**src/rtl/mips_pkg.sv**
```systemverilog
// Shared definitions for the boot-time instruction-memory loader.
// Loader state encoding, header field position and instruction word width.
package mips_pkg;

  localparam int INSN_WIDTH    = 32;
  localparam int HDR_COUNT_LSB = 0;

  typedef enum logic [2:0] {
    IDLE,
    HEADER,
    PAYLOAD,
    CHECK,
    RUN,
    ERR
  } loader_state_t;

  // States in which the loader consumes stream beats
  function automatic logic is_streaming(input loader_state_t s);
    return (s == HEADER) || (s == PAYLOAD) || (s == CHECK);
  endfunction

endpackage

```
**src/rtl/loader_checksum.sv**
```systemverilog
// Running 32-bit modular sum of the payload words, with a compare
// against the trailer word supplied by the stream.
module loader_checksum
  import mips_pkg::*;
(
  input  logic                  clk,
  input  logic                  reset,
  input  logic                  clear,
  input  logic                  add,
  input  logic [INSN_WIDTH-1:0] data,
  input  logic [INSN_WIDTH-1:0] cmp_data,
  output logic                  match
);

  logic [INSN_WIDTH-1:0] sum_reg;

  always_ff @(posedge clk) begin
    if (reset || clear) begin
      sum_reg <= '0;
    end else if (add) begin
      sum_reg <= sum_reg + data;
    end
  end

  assign match = (sum_reg == cmp_data);

endmodule

```
**src/rtl/imem_loader.sv**
```systemverilog
// Streams a length-prefixed program image into instruction memory and holds
// the core in reset until it is written. Optional trailer check: IMEM_LOADER_CHECKSUM_EN.
module imem_loader
  import mips_pkg::*;
#(
  parameter int ADDR_WIDTH = 8,
  parameter int MAX_WORDS  = 256
) (
  input  logic                  clk,
  input  logic                  reset,
  input  logic                  start,
  input  logic                  s_valid,
  input  logic [INSN_WIDTH-1:0] s_data,
  output logic                  s_ready,
  output logic                  imem_we,
  output logic [31:0]           imem_addr,
  output logic [INSN_WIDTH-1:0] imem_wdata,
  output logic                  cpu_reset,
  output logic                  busy,
  output logic                  done,
  output logic                  error
);

  localparam int CW  = ADDR_WIDTH + 1;
  localparam int PAD = 32 - ADDR_WIDTH - 2;
  localparam logic [CW-1:0] MAX_CNT = CW'(MAX_WORDS);

  loader_state_t state_reg, state_next;
  logic [CW-1:0] count_reg, count_next;
  logic [CW-1:0] k_reg, k_next;
  logic [CW-1:0] hdr_count;
  logic          accept;
  logic          last_beat;

  logic                  s_ready_reg, imem_we_reg, cpu_reset_reg;
  logic                  busy_reg, done_reg, error_reg;
  logic [31:0]           imem_addr_reg;
  logic [INSN_WIDTH-1:0] imem_wdata_reg;

  assign accept    = s_valid && s_ready_reg;
  assign hdr_count = s_data[HDR_COUNT_LSB +: CW];
  assign last_beat = (k_reg == count_reg - CW'(1));

`ifdef IMEM_LOADER_CHECKSUM_EN
  logic sum_match;

  loader_checksum u_checksum (
    .clk      (clk),
    .reset    (reset),
    .clear    (state_reg == HEADER && accept),
    .add      (state_reg == PAYLOAD && accept),
    .data     (s_data),
    .cmp_data (s_data),
    .match    (sum_match)
  );
`endif

  always_comb begin
    state_next = state_reg;
    count_next = count_reg;
    k_next     = k_reg;
    case (state_reg)
      IDLE: begin
        if (start) state_next = HEADER;
      end
      HEADER: begin
        if (accept) begin
          if (hdr_count == '0 || hdr_count > MAX_CNT) begin
            state_next = ERR;
          end else begin
            count_next = hdr_count;
            k_next     = '0;
            state_next = PAYLOAD;
          end
        end
      end
      PAYLOAD: begin
        if (accept) begin
          k_next = k_reg + CW'(1);
          if (last_beat) begin
`ifdef IMEM_LOADER_CHECKSUM_EN
            state_next = CHECK;
`else
            state_next = RUN;
`endif
          end
        end
      end
`ifdef IMEM_LOADER_CHECKSUM_EN
      CHECK: begin
        if (accept) state_next = sum_match ? RUN : ERR;
      end
`endif
      RUN, ERR: begin
        if (start) state_next = HEADER;
      end
      default: state_next = IDLE;
    endcase
  end

  // Status outputs are registered from the next state so they line up with it;
  // cpu_reset drops only after a full cycle in RUN, behind the last write.
  always_ff @(posedge clk) begin
    if (reset) begin
      state_reg      <= IDLE;
      count_reg      <= '0;
      k_reg          <= '0;
      s_ready_reg    <= 1'b0;
      imem_we_reg    <= 1'b0;
      imem_addr_reg  <= '0;
      imem_wdata_reg <= '0;
      cpu_reset_reg  <= 1'b1;
      busy_reg       <= 1'b0;
      done_reg       <= 1'b0;
      error_reg      <= 1'b0;
    end else begin
      state_reg     <= state_next;
      count_reg     <= count_next;
      k_reg         <= k_next;
      s_ready_reg   <= is_streaming(state_next);
      busy_reg      <= is_streaming(state_next);
      done_reg      <= (state_next == RUN);
      error_reg     <= (state_next == ERR);
      cpu_reset_reg <= !(state_reg == RUN && state_next == RUN);
      imem_we_reg   <= (state_reg == PAYLOAD) && accept;
      if (state_reg == PAYLOAD && accept) begin
        imem_addr_reg  <= {{PAD{1'b0}}, k_reg[ADDR_WIDTH-1:0], 2'b00};
        imem_wdata_reg <= s_data;
      end
    end
  end

  assign s_ready    = s_ready_reg;
  assign imem_we    = imem_we_reg;
  assign imem_addr  = imem_addr_reg;
  assign imem_wdata = imem_wdata_reg;
  assign cpu_reset  = cpu_reset_reg;
  assign busy       = busy_reg;
  assign done       = done_reg;
  assign error      = error_reg;

endmodule

```
**config.mk**
```make
export PLATFORM = asap7
export DESIGN_NAME = imem_loader
export DESIGN_NICKNAME = d
export VERILOG_FILES = /design/src/rtl/mips_pkg.sv /design/src/rtl/loader_checksum.sv /design/src/rtl/imem_loader.sv
export SDC_FILE = /design/constraint.sdc
export NUM_CORES = 1
export LEC_CHECK = 0
export BUFFER_PORTS_ARGS = -buffer_cell BUFx2_ASAP7_75t_R
export CAP_MARGIN = 5
export CORE_AREA = 0.8 0.8 10.2 10.4
export CORNER = BC
export CTS_BUF_LIST = BUFx4_ASAP7_75t_R BUFx8_ASAP7_75t_R
export DETAILED_ROUTE_END_ITERATION = 12
export DIE_AREA = 0 0 11 11.2
export HOLD_SLACK_MARGIN = 15.0
export PLACE_DENSITY_LB_ADDON = 0.05
export SYNTH_ARGS = -nofsm -noshare
export SYNTH_HDL_FRONTEND = slang
export SYNTH_SLANG_ARGS = --single-unit
export TNS_END_PERCENT = 10
```
**constraint.sdc**
```tcl
# times in ps, capacitances in fF
create_clock -name clk -period 270 [get_ports clk]
set_input_delay 27 -clock clk [delete_from_list [all_inputs] [get_ports clk]]
set_output_delay 27 -clock clk [all_outputs]
set_load 2 [all_outputs]
```
**asap7_excerpts/config.mk**
```make
# Some lines of asap7/config.mk
# A value set with ?= is a default, which the design's own settings replace.
export DONT_USE_CELLS          = *x1p*_ASAP7* *xp*_ASAP7*
export DONT_USE_CELLS          += SDF* ICG*
export IO_PLACER_H             ?= M4
export IO_PLACER_V             ?= M5
export MIN_ROUTING_LAYER       ?= M2
export MIN_CLK_ROUTING_LAYER   ?= M4
export MAX_ROUTING_LAYER       ?= M7
```
**asap7_excerpts/tech.lef**
```lef
# Some lines of asap7/lef/asap7_tech_1x_201209.lef
LAYER M2
  TYPE ROUTING ;
  DIRECTION HORIZONTAL ;
  WIDTH 0.018 ;
  PITCH 0.045 0.036 ;
END M2
LAYER M3
  TYPE ROUTING ;
  DIRECTION VERTICAL ;
  PITCH 0.036 ;
  WIDTH 0.018 ;
END M3
LAYER M4
  TYPE ROUTING ;
  DIRECTION HORIZONTAL ;
  PITCH 0.048 ;
  WIDTH 0.024 ;
END M4
LAYER M5
  TYPE ROUTING ;
  DIRECTION VERTICAL ;
  PITCH 0.048 ;
  WIDTH 0.024 ;
END M5
LAYER M6
  TYPE ROUTING ;
  DIRECTION HORIZONTAL ;
  PITCH 0.064 ;
  WIDTH 0.032 ;
END M6
LAYER M7
  TYPE ROUTING ;
  DIRECTION VERTICAL ;
  PITCH 0.064 ;
  WIDTH 0.032 ;
  TYPE ROUTING ;
  DIRECTION VERTICAL ;
END M7
# Some lines of asap7/lef/asap7sc7p5t_28_R_1x_220121a.lef
SITE asap7sc7p5t
  CLASS CORE ;
  SIZE 0.054 BY 0.270 ;
END asap7sc7p5t
```
**asap7_excerpts/setRC.tcl**
```tcl
# Some lines of asap7/setRC.tcl
# kohm/um and fF/um, for estimates until the routed wires are extracted.
set_layer_rc -layer M2 -resistance 4.62311E-02 -capacitance 1.84542E-01
set_layer_rc -layer M3 -resistance 3.63251E-02 -capacitance 1.53955E-01
set_layer_rc -layer M4 -resistance 2.03083E-02 -capacitance 1.89434E-01
set_layer_rc -layer M5 -resistance 1.93005E-02 -capacitance 1.71593E-01
set_layer_rc -layer M6 -resistance 1.18619E-02 -capacitance 1.76146E-01
set_layer_rc -layer M7 -resistance 1.25311E-02 -capacitance 1.47030E-01
set_wire_rc -signal -resistance 3.23151E-02 -capacitance 1.73323E-01
set_wire_rc -clock -resistance 5.13971E-02 -capacitance 1.44549E-01
```
**asap7_excerpts/cells.lib**
```liberty
/* Parts of the Liberty data used for synthesis and timing (excerpt, values as in the source).
   Cells: for some kinds of gate, the type with the most total area after synthesis (run 1). It also
   covers part of the worst setup path after synthesis (run 1). Some of that path's arcs have their
   delay table, in full. The other tables are samples, cut to their first index points. All files
   have the units and conditions of the first. Everything else is left out. */
/* asap7/lib/NLDM/asap7sc7p5t_INVBUF_RVT_FF_nldm_220122.lib.gz */
library (asap7sc7p5t_INVBUF_RVT_FF_nldm_211120) {
  delay_model : table_lookup;
  capacitive_load_unit (1,ff);
  leakage_power_unit : "1pW";
  time_unit : "1ps";
  voltage_unit : "1V";
  input_threshold_pct_fall : 50;
  input_threshold_pct_rise : 50;
  nom_temperature : 0;
  nom_voltage : 0.77;
  output_threshold_pct_fall : 50;
  output_threshold_pct_rise : 50;
  slew_lower_threshold_pct_fall : 10;
  slew_lower_threshold_pct_rise : 10;
  slew_upper_threshold_pct_fall : 90;
  slew_upper_threshold_pct_rise : 90;
  operating_conditions (PVT_0P77V_0C) {
    process : 1;
    temperature : 0;
    voltage : 0.77;
  }
  lu_table_template (delay_template_7x7_x1) {
    variable_1 : input_net_transition;
    variable_2 : total_output_net_capacitance;
  }
  cell (BUFx2_ASAP7_75t_R) {
    area : 0.0729;
    leakage_power () {
      value : 86.9786;
    }
    pin (Y) {
      direction : output;
      function : "A";
    }
    pin (A) {
      direction : input;
      capacitance : 0.577042;
      rise_capacitance : 0.577042;
      fall_capacitance : 0.576706;
    }
  }
  cell (BUFx6f_ASAP7_75t_R) {
    area : 0.1458;
    pin (Y) {
      direction : output;
      function : "A";
      timing () {
        related_pin : "A";
        timing_sense : positive_unate;
        timing_type : combinational;
        cell_rise (delay_template_7x7_x1) {
          index_1 ("5, 10, 20, 40, 80, 160, 320");
          index_2 ("2.88, 5.76, 11.52, 23.04, 46.08, 92.16, 184.32");
          values ( \
            "11.1796, 12.8783, 15.8158, 21.211, 31.6714, 52.4367, 93.878", \
            "12.7552, 14.4453, 17.3573, 22.7503, 33.1754, 54.0266, 95.4381", \
            "15.2904, 17.0001, 19.9247, 25.3504, 35.7968, 56.5456, 97.9057", \
            "18.7636, 20.5212, 23.5191, 28.9429, 39.4394, 60.216, 101.649", \
            "23.2679, 25.1298, 28.2278, 33.6601, 44.03, 64.9119, 106.453", \
            "28.7549, 30.8306, 34.1025, 39.6278, 50.11, 70.8639, 112.367", \
            "34.8474, 37.2272, 40.9109, 46.8083, 57.3144, 77.7961, 119.399" \
          );
        }
      }
    }
    pin (A) {
      direction : input;
      capacitance : 1.33316;
      rise_capacitance : 1.33316;
      fall_capacitance : 1.32962;
    }
  }
}
/* asap7/lib/NLDM/asap7sc7p5t_OA_RVT_FF_nldm_211120.lib.gz */
library (asap7sc7p5t_OA_RVT_FF_nldm_211120) {
  cell (OA211x2_ASAP7_75t_R) {
    area : 0.11664;
    leakage_power () {
      value : 109.87;
    }
    pin (Y) {
      direction : output;
      function : "(A1 * B * C) + (A2 * B * C)";
    }
    pin (A1) {
      direction : input;
      capacitance : 0.541166;
      rise_capacitance : 0.536639;
      fall_capacitance : 0.541166;
    }
    pin (A2) {
      direction : input;
      capacitance : 0.570419;
      rise_capacitance : 0.570067;
      fall_capacitance : 0.570419;
    }
    pin (B) {
      direction : input;
      capacitance : 0.437017;
      rise_capacitance : 0.437017;
      fall_capacitance : 0.430291;
    }
    pin (C) {
      direction : input;
      capacitance : 0.447261;
      rise_capacitance : 0.447261;
      fall_capacitance : 0.439142;
    }
  }
}
/* asap7/lib/NLDM/asap7sc7p5t_SIMPLE_RVT_FF_nldm_211120.lib.gz */
library (asap7sc7p5t_SIMPLE_RVT_FF_nldm_250407) {
  lu_table_template (delay_template_7x7) {
    variable_1 : input_net_transition;
    variable_2 : total_output_net_capacitance;
  }
  cell (NAND2x1_ASAP7_75t_R) {
    area : 0.08748;
    cell_leakage_power : 73.0228;
    leakage_power () {
      value : 73.0228;
    }
    pin (Y) {
      direction : output;
      function : "(!A) + (!B)";
    }
    pin (A) {
      direction : input;
      capacitance : 1.07898;
      rise_capacitance : 1.07898;
      fall_capacitance : 1.04531;
    }
    pin (B) {
      direction : input;
      capacitance : 1.08055;
      rise_capacitance : 1.07894;
      fall_capacitance : 1.08055;
    }
  }
  cell (OR3x2_ASAP7_75t_R) {
    area : 0.10206;
    pin (Y) {
      direction : output;
      function : "(A) + (B) + (C)";
      timing () {
        related_pin : "B";
        timing_sense : positive_unate;
        timing_type : combinational;
        cell_fall (delay_template_7x7) {
          index_1 ("5, 10, 20, 40, 80, 160, 320");
          index_2 ("1.44, 2.88, 5.76, 11.52, 23.04, 46.08, 92.16");
          values ( \
            "23.9023, 26.8267, 31.5432, 39.4717, 53.6361, 80.7003, 134.334", \
            "24.965, 27.8852, 32.607, 40.5387, 54.7085, 81.7863, 135.418", \
            "27.2098, 30.1221, 34.8466, 42.7785, 56.9524, 84.0419, 137.67", \
            "31.377, 34.3458, 39.1263, 47.0778, 61.2802, 88.3873, 141.991", \
            "37.87, 40.9262, 45.8467, 53.9963, 68.4202, 95.6369, 149.232", \
            "48.1023, 51.3454, 56.4928, 64.7899, 79.3269, 106.657, 160.408", \
            "64.4479, 68.0027, 73.5497, 82.2485, 97.0238, 124.364, 178.1" \
          );
        }
      }
    }
    pin (A) {
      direction : input;
      capacitance : 0.654571;
      rise_capacitance : 0.654571;
      fall_capacitance : 0.653536;
    }
    pin (B) {
      direction : input;
      capacitance : 0.613134;
      rise_capacitance : 0.601292;
      fall_capacitance : 0.613134;
    }
    pin (C) {
      direction : input;
      capacitance : 0.643408;
      rise_capacitance : 0.630368;
      fall_capacitance : 0.643408;
    }
  }
}
/* asap7/lib/NLDM/asap7sc7p5t_SEQ_RVT_FF_nldm_220123.lib */
library (asap7sc7p5t_SEQ_RVT_FF_nldm_220123) {
  lu_table_template (delay_template_7x7) {
    variable_1 : input_net_transition;
    variable_2 : total_output_net_capacitance;
  }
  power_lut_template (passive_power_template_7x1) {
    variable_1 : input_transition_time;
  }
  cell (DFFHQNx1_ASAP7_75t_R) {
    area : 0.2916;
    leakage_power () {
      value : 150.698;
    }
    pin (QN) {
      direction : output;
      function : "IQN";
      timing () {
        related_pin : "CLK";
        timing_sense : non_unate;
        timing_type : rising_edge;
        cell_rise (delay_template_7x7) {
          index_1 ("5, 10, 20, 40, 80, 160, 320");
          index_2 ("0.72, 1.44, 2.88, 5.76, 11.52, 23.04, 46.08");
          values ( \
            "33.7549, 37.0862, 42.5329, 51.6495, 67.6078, 98.0141, 158.312", \
            "35.3278, 38.6193, 44.0722, 53.2093, 69.1807, 99.5755, 159.863", \
            "37.8917, 41.225, 46.6707, 55.7888, 71.7458, 102.15, 162.447", \
            "41.5975, 44.9369, 50.3807, 59.4977, 75.4545, 105.863, 166.15", \
            "46.4214, 49.7606, 55.2055, 64.3239, 80.2705, 110.691, 170.977", \
            "52.6827, 56.0193, 61.4665, 70.5944, 86.5556, 116.977, 177.287", \
            "60.1412, 63.481, 68.9239, 78.0464, 94.0076, 124.42, 184.711" \
          );
        }
      }
    }
    pin (CLK) {
      direction : input;
      capacitance : 0.52201;
      rise_capacitance : 0.517449;
      fall_capacitance : 0.52201;
      internal_power () {
        when : "(!D * !QN)";
        fall_power (passive_power_template_7x1) {
          index_1 ("5, 10");
          values ( \
            "0.729938, 0.724046" \
          );
        }
      }
    }
    pin (D) {
      direction : input;
      capacitance : 0.62135;
      rise_capacitance : 0.62135;
      fall_capacitance : 0.619256;
    }
    ff (IQN,IQNN) {
      clocked_on : "CLK";
      next_state : "!D";
    }
  }
}
```
### Use of the excerpt's cells after synthesis (run 1)

Instances and area:

| cell type | count | total area (um2) |
|---|---|---|
| DFFHQNx1 | 66 | 19.246 |
| OA211x2 | 50 | 5.832 |
| BUFx2 | 41 | 2.989 |
| NAND2x1 | 34 | 2.974 |
| OR3x2 | 2 | 0.204 |
| BUFx6f | 1 | 0.146 |
| types not in the excerpt (27) | 171 | 14.711 |
| all cells | 365 | 46.102 |

### Cell delays on the worst setup path before layout (run 1)

No wires, ideal clock.

| launch | value |
|---|---|
| path type | register -> register |
| launch clock arrival | 0.0 ps |

Arc by arc:

| cell type | arc | transitions | slew at the input (ps) | fanout | load capacitance (fF) | cell delay (ps) | arrival at the output (ps) |
|---|---|---|---|---|---|---|---|
| DFFHQNx1 | CLK->QN | rise->rise | 0.0 | 1 | 1.33 | 35.1 | 35.1 |
| BUFx6f | A->Y | rise->rise | 16.7 | 7 | 6.10 | 16.3 | 51.4 |
| AND4x2 | D->Y | rise->rise | 9.7 | 4 | 3.85 | 31.9 | 83.3 |
| AND4x1 | C->Y | rise->rise | 19.7 | 1 | 1.08 | 24.8 | 108.1 |
| XNOR2x2 | A->Y | rise->fall | 12.9 | 2 | 1.54 | 26.7 | 134.8 |
| AO211x2 | B->Y | fall->fall | 8.8 | 1 | 0.61 | 16.4 | 151.2 |
| OA22x2 | B2->Y | fall->fall | 5.8 | 4 | 3.63 | 22.6 | 173.8 |
| OR3x2 | B->Y | fall->fall | 14.0 | 1 | 0.62 | 24.2 | 198.0 |

| at the end point | value |
|---|---|
| arrival time | 198.0 ps |
| required time | 260.7 ps |
| slack | 62.6 ps |

==> impl_metrics.ini, run 1 <==
[outcome]
outcome = finished clean

[timing]
post-route-period-util = 0.851
worst_slew_pin_slew_ps = 88.8
clock_skew_ps = 3.04
slew_headroom = 0.722
postLayoutSetupSlackWorst_ps = 40.3
min_period_ps = 230
tns_ps = 0
fmax_ghz = 4.35
rsz0062_at_grt = false
hold_violations = 0
slew_viol_final = 0
setup_violations = 0

[layout]
final_common_cell = BUFx2
area_growth_pct = 23.8
largest_register_ffs = 32
diodes = 0
utilization = 0.646
fin_area_um2 = 57.1
layout-drive-gt1-share = 0.521
final_cell_mix = BUFx2, DFFHQNx1, INVx1, OA211x2, NAND2x1
nets = 522
fillers = 502

[global_route]
grtUsagem2 = 0.171
busiest_layer = M3
m3_usage = 0.180
grt-ovfl-total = 0
grt_max_degree = 38
grt_use_m4 = 0.0439
grt.total_usage = 0.0893
grt_pass1_vias = 3241
grt_first_pass_wirelength_um = 1420

[synthesis]
synth-seq-cells = 66
synth_top_area_share = 0.417
yosys.area.top_type = DFFHQNx1
synth_cells = 365
synthSimpleGateAreaFrac = 0.205
synth_compound_area_frac = 0.186
synth_area_leaders = DFFHQNx1, OA211x2, BUFx2, NAND2x1, INVx1
synth_flop_cell = DFFHQNx1
synth_comb_area_leader = simple AND/OR/NAND/NOR gates
synth_warnings = 1
synth.yosys.seq_area_share = 0.417
syn_area_um2 = 46.1
syn_area_per_cell_um2 = 0.126
synth_fa_ha_area_frac = 0
ys_async_sr_fraction = 0
synthDistinctLibCells = 33
synth_xor_area_frac = 0.0601

[critical_path]
required_ps = 315
path_class = reg2reg
crit_arrival_ps = 274
crit_path_end_kind = register
rrSetupSlack_ps = 40
startpoint_type = register
worstPathMaxFanout = 19

[clock_tree]
clock_latency_ps = 47
path_clk_slew_ps = 17
cts_resized = 0
cts_tree = done
cts_buffers = 9
clock-root-buffer = BUFx4
cts_sinks = 66
cts_buffer_depth = 2
htree_levels = 3

[placement]
placed_area_um2 = 52.1
gp_congestion = 0.580
io_buffers = 81
dp_hpwl_um = 620
place_ws_ps = 43.1

[hold_path]
hold_path_class = in2reg

[route]
drt_wl_total_um = 888
via_per_inst = 6.04
vias = 3390
drtAntennaViolNets = 0
drt_iter0_markers = 62
wl_per_cell_um = 1.58
firstDrtPassIters = 4
drc = 0

[die]
io_pins = 106
die_w_um = 11
die-height_um = 11.2
die_area_um2 = 123
rows = 35
core_um2 = 88.3
initial_core_util = 0.522

[job]
cap_violations = 0

[power]
power.density_mw_per_mm2 = 12400
power.total_mw = 0.705
ir_drop_mv = 3.23
leakage_nw = 37.9
-- layout make-up --
cell class	count	area, um2	share of cell area
sequential	66	19.2	0.337
clock inverter	6	0.496	0.00869
tie	24	1.05	0.0184
tap	70	2.04	0.0358
multi-input combinational	194	20.8	0.365
timing repair buffer	132	9.75	0.171
clock buffer	10	1.09	0.0192
inverter	59	2.58	0.0452
-- metal layers --
layer / vias to the layer above / wire length, um
M3: 198 / 417
M7: - / 0
M1: 1377 / -
M4: 72 / 89
M2: 1743 / 329
M5: 0 / 52
M6: 0 / 0
-- path summary, 6_finish.rpt --
check | cells after the start | to | startpoint
setup / recovery | 6 | k_reg[3] | state_reg[1]
hold / removal | 4 | done | start
setup reg to reg | 6 | k_reg[3] | state_reg[1]
hold reg to reg | 2 | imem_addr[2] | imem_addr[2]
-- synthesized netlist by cell type, types with 2 or more instances --
cell type,instances
AND2x2,8
BUFx2,41
OA21x2,4
XNOR2x2,11
OR2x2,24
OR3x1,10
BUFx3,2
OR4x1,3
DFFHQNx1,66
AOI21x1,3
OR5x1,2
AND3x1,7
XNOR2x1,3
NAND2x1,34
AO211x2,2
OR3x2,2
AO21x1,6
AND4x1,2
NOR2x1,7
XOR2x2,3
INVx1,59
OAI21x1,5
OA211x2,50
AND5x1,2
-- critical path: stages, from the launching register on --
cell and delay, ps:
DFFHQNx1 57, INVx1 16, OR5x1 35, OR3x1 35, BUFx3 32, AND2x2 30, AND2x2 19
-- stage by stage --
| step | hold WS, ps | cells |
|---|---|---|
| 3_3_place_gp | 40.9 | 499 |
| 2_1_floorplan | 23.3 | 388 |
| 5_1_grt | 15.1 | 561 |
| 6_report | 17.2 | 561 |
| 3_5_place_dp | 41.2 | 499 |
| 4_1_cts | 15.0 | 546 |
-- power breakdown --
group	switching (mW)	leakage, nW	internal, mW
clock network	0.147	1.20	0.109
logic	0.0344	25.9	0.0384
registers	0.00390	10.8	0.371
total	0.186	37.9	0.519
-- what timing repair did --
item,CTS,global route
hold buffers,31,15
setup buffers,0,0
endpoints found under the hold margin,33,15
-- cell families (layout without fill, tap and decap cells) --
family                    count (synthesis)  count (layout)
xor gates and xnor gates                 17              17
and+or+nand+nor                         104             104
DFF                                      66              66
buffers and inverters                   104             207
other                                     1              24
AOI/OAI and AO/OA                        73              73
Power figures use the tool's default switching activity.
==> inputs of run 2 (changes only) <==
--- a/config.mk
+++ b/config.mk
@@ -13,4 +13,5 @@
 export DETAILED_ROUTE_END_ITERATION = 12
 export DIE_AREA = 0 0 11 11.2
+export GPL_TIMING_DRIVEN = 0
 export HOLD_SLACK_MARGIN = 15.0
 export PLACE_DENSITY_LB_ADDON = 0.05
==> constraint.sdc (replaced) <==
# times in ps, capacitances in fF
create_clock -name clk -period 270 [get_ports clk]
set_input_delay 13.5 -clock clk [delete_from_list [all_inputs] [get_ports clk]]
set_output_delay 13.5 -clock clk [all_outputs]
set_load 2 [all_outputs]
==> impl_metrics.ini, run 2 (synthesized netlist as in run 1, its figures left out) <==
[timing]
worst_slew_pin_slew_ps = 46.0
hold_ws_ps = 15.4
slew_headroom = 0.856
clock_skew_ps = 2.56
fmax_ghz = 4.58
tns_ps = 0
post-route-period-util = 0.809
setup_violations = 0
hold_violations = 0
slew_viol_final = 0
min_period_ps = 218
rsz0062_at_grt = false

[layout]
diodes = 0
fillers = 467
final_common_cell = BUFx2
nets = 592
area_growth_pct = 34.6
fin_area_um2 = 62.1
largest_register_ffs = 32
final_cell_mix = BUFx2, DFFHQNx1, INVx1, OA211x2, NAND2x1
layout-drive-gt1-share = 0.580

[critical_path]
required_ps = 309
rrSetupSlack_ps = 52
crit_path_end_kind = register
crit_arrival_ps = 258
path_class = reg2reg
critPathCapture = done
path_cells = XNOR2x1, OA211x2, OR5x1, OR3x1, OA22x2, AOI21x1, BUFx2
cp_slowest_cell = DFFHQNx1
max_stage_delay_ps = 50
startpoint = k_reg[2]
reg2reg_to = done
rr_worst_depth = 7
startpoint_type = register
r2r_start = k_reg[2]
worstPathMaxFanout = 4

[placement]
dp_hpwl_um = 688
io_buffers = 81
gp_congestion = 0.556
placed_area_um2 = 55.1

[power]
leakage_nw = 42.4
netSwitchingFraction = 0.241
p_comb_frac = 0.129
pwr-share-seq = 0.527
power.density_mw_per_mm2 = 11500
clkPwrFrac = 0.344
internal-power_mw = 0.541
ir_drop_mv = 3.01
power_switching_mw = 0.172

[route]
drtAntennaViolNets = 0
drt_iter0_markers = 66
wl_per_cell_um = 1.56
drt_wl_total_um = 983
vias = 3668
drc = 0
firstDrtPassIters = 3
via_per_inst = 5.83

[global_route]
grt.total_usage = 0.0980
grt_max_degree = 11
grt_first_pass_wirelength_um = 1550
grt-ovfl-total = 0
grt_pass1_vias = 3512

[clock_tree]
cts_buffer_depth = 2
cts_resized = 0
cts_tree = done
path_clk_slew_ps = 15
postCtsSetupRepairBufs = 0
clock_latency_ps = 46
htree_levels = 3
cts_buffers = 9
cts_sinks = 66
clock-root-buffer = BUFx4

[die]
rows = 35
die-height_um = 11.2
die_area_um2 = 123
core_um2 = 88.3
die_w_um = 11
initial_core_util = 0.522
io_pins = 106

[outcome]
outcome = finished clean

[job]
cap_violations = 0

[hold_path]
hold_path_class = in2reg
run 2: cell count changes in the layout (fill, tap and decap cells not counted):
| cell | before | now |
|---|---|---|
| BUFx4f | 0 | 1 |
| INVx3 | 2 | 1 |
| BUFx8 | 1 | 2 |
| BUFx3 | 4 | 2 |
| INVx4 | 1 | 0 |
| BUFx2 | 127 | 198 |
| INVx2 | 1 | 2 |
| INVx5 | 2 | 0 |
run 2: area by class of cell:
cell class                 count  area [um2]  share of cell area
sequential                    66        19.2               0.310
inverter                      59        2.58              0.0416
tap                           70        2.04              0.0329
tie                           24        1.05              0.0169
clock inverter                 3       0.190             0.00305
clock buffer                  11        1.27              0.0204
timing repair buffer         157        11.4               0.184
multi-input combinational    194        20.8               0.335
buffer                        45        3.43              0.0552
run 2: critical path, delay by kind of cell, from the launching register on:
| family | cells | cell delay, ps |
|---|---|---|
| AOI/OAI and AO/OA | 3 | 66 |
| xor gates and xnor gates | 1 | 26 |
| buffers and inverters | 1 | 14 |
| DFF | 1 | 50 |
| and+or+nand+nor | 2 | 54 |
run 2: worst min path at each step:
stage                    start        endpoint  depth (start not counted)
floorplan                reset    imem_addr[2]                          1
global placement         reset    state_reg[0]                          2
detailed placement       reset    state_reg[0]                          2
CTS                 s_data[14]  imem_wdata[14]                          4
global route         s_data[2]    count_reg[2]                          4
finish               s_data[4]   imem_wdata[4]                          4
run 2: what timing repair did:
item | CTS | global route
hold buffers | 61 | 15
endpoints found under the hold margin | 50 | 15
endpoints found under the setup margin | 0 | 0
run 2: power by group through the flow:
| stage | sequential [mW] | clock (mW) | combinational [mW] |
|---|---|---|---|
| floorplan | 0.388 | 0 | 0.0485 |
| global placement | 0.388 | 0 | 0.0676 |
| detailed placement | 0.388 | 0 | 0.0680 |
| CTS | 0.375 | 0.248 | 0.0863 |
| global route | 0.375 | 0.257 | 0.0961 |
| finish | 0.375 | 0.245 | 0.0919 |
run 2: per-layer routing:
layer / vias up / wire, um / part of all wire / track usage
M4: 73 / 91 / 0.093 / 0.0319
M2: 1859 / 358 / 0.36 / 0.198
M5: 0 / 63 / 0.064 / 0.0475
M7: - / 0 / 0 / 0
M1: 1516 / - / - / -
M6: 0 / 0 / 0 / 0
M3: 220 / 469 / 0.48 / 0.202
run 2: stage by stage:
step	utilization	std cells	setup slack, ps	power (mW)
after global routing	0.703	629	46.7	0.729
after global placement	0.624	539	54.1	0.456
after detailed placement	0.624	539	53.1	0.456
after floorplan	-	388	62.6	0.437
after CTS	0.691	614	53.0	0.709
final	0.703	629	51.6	0.713
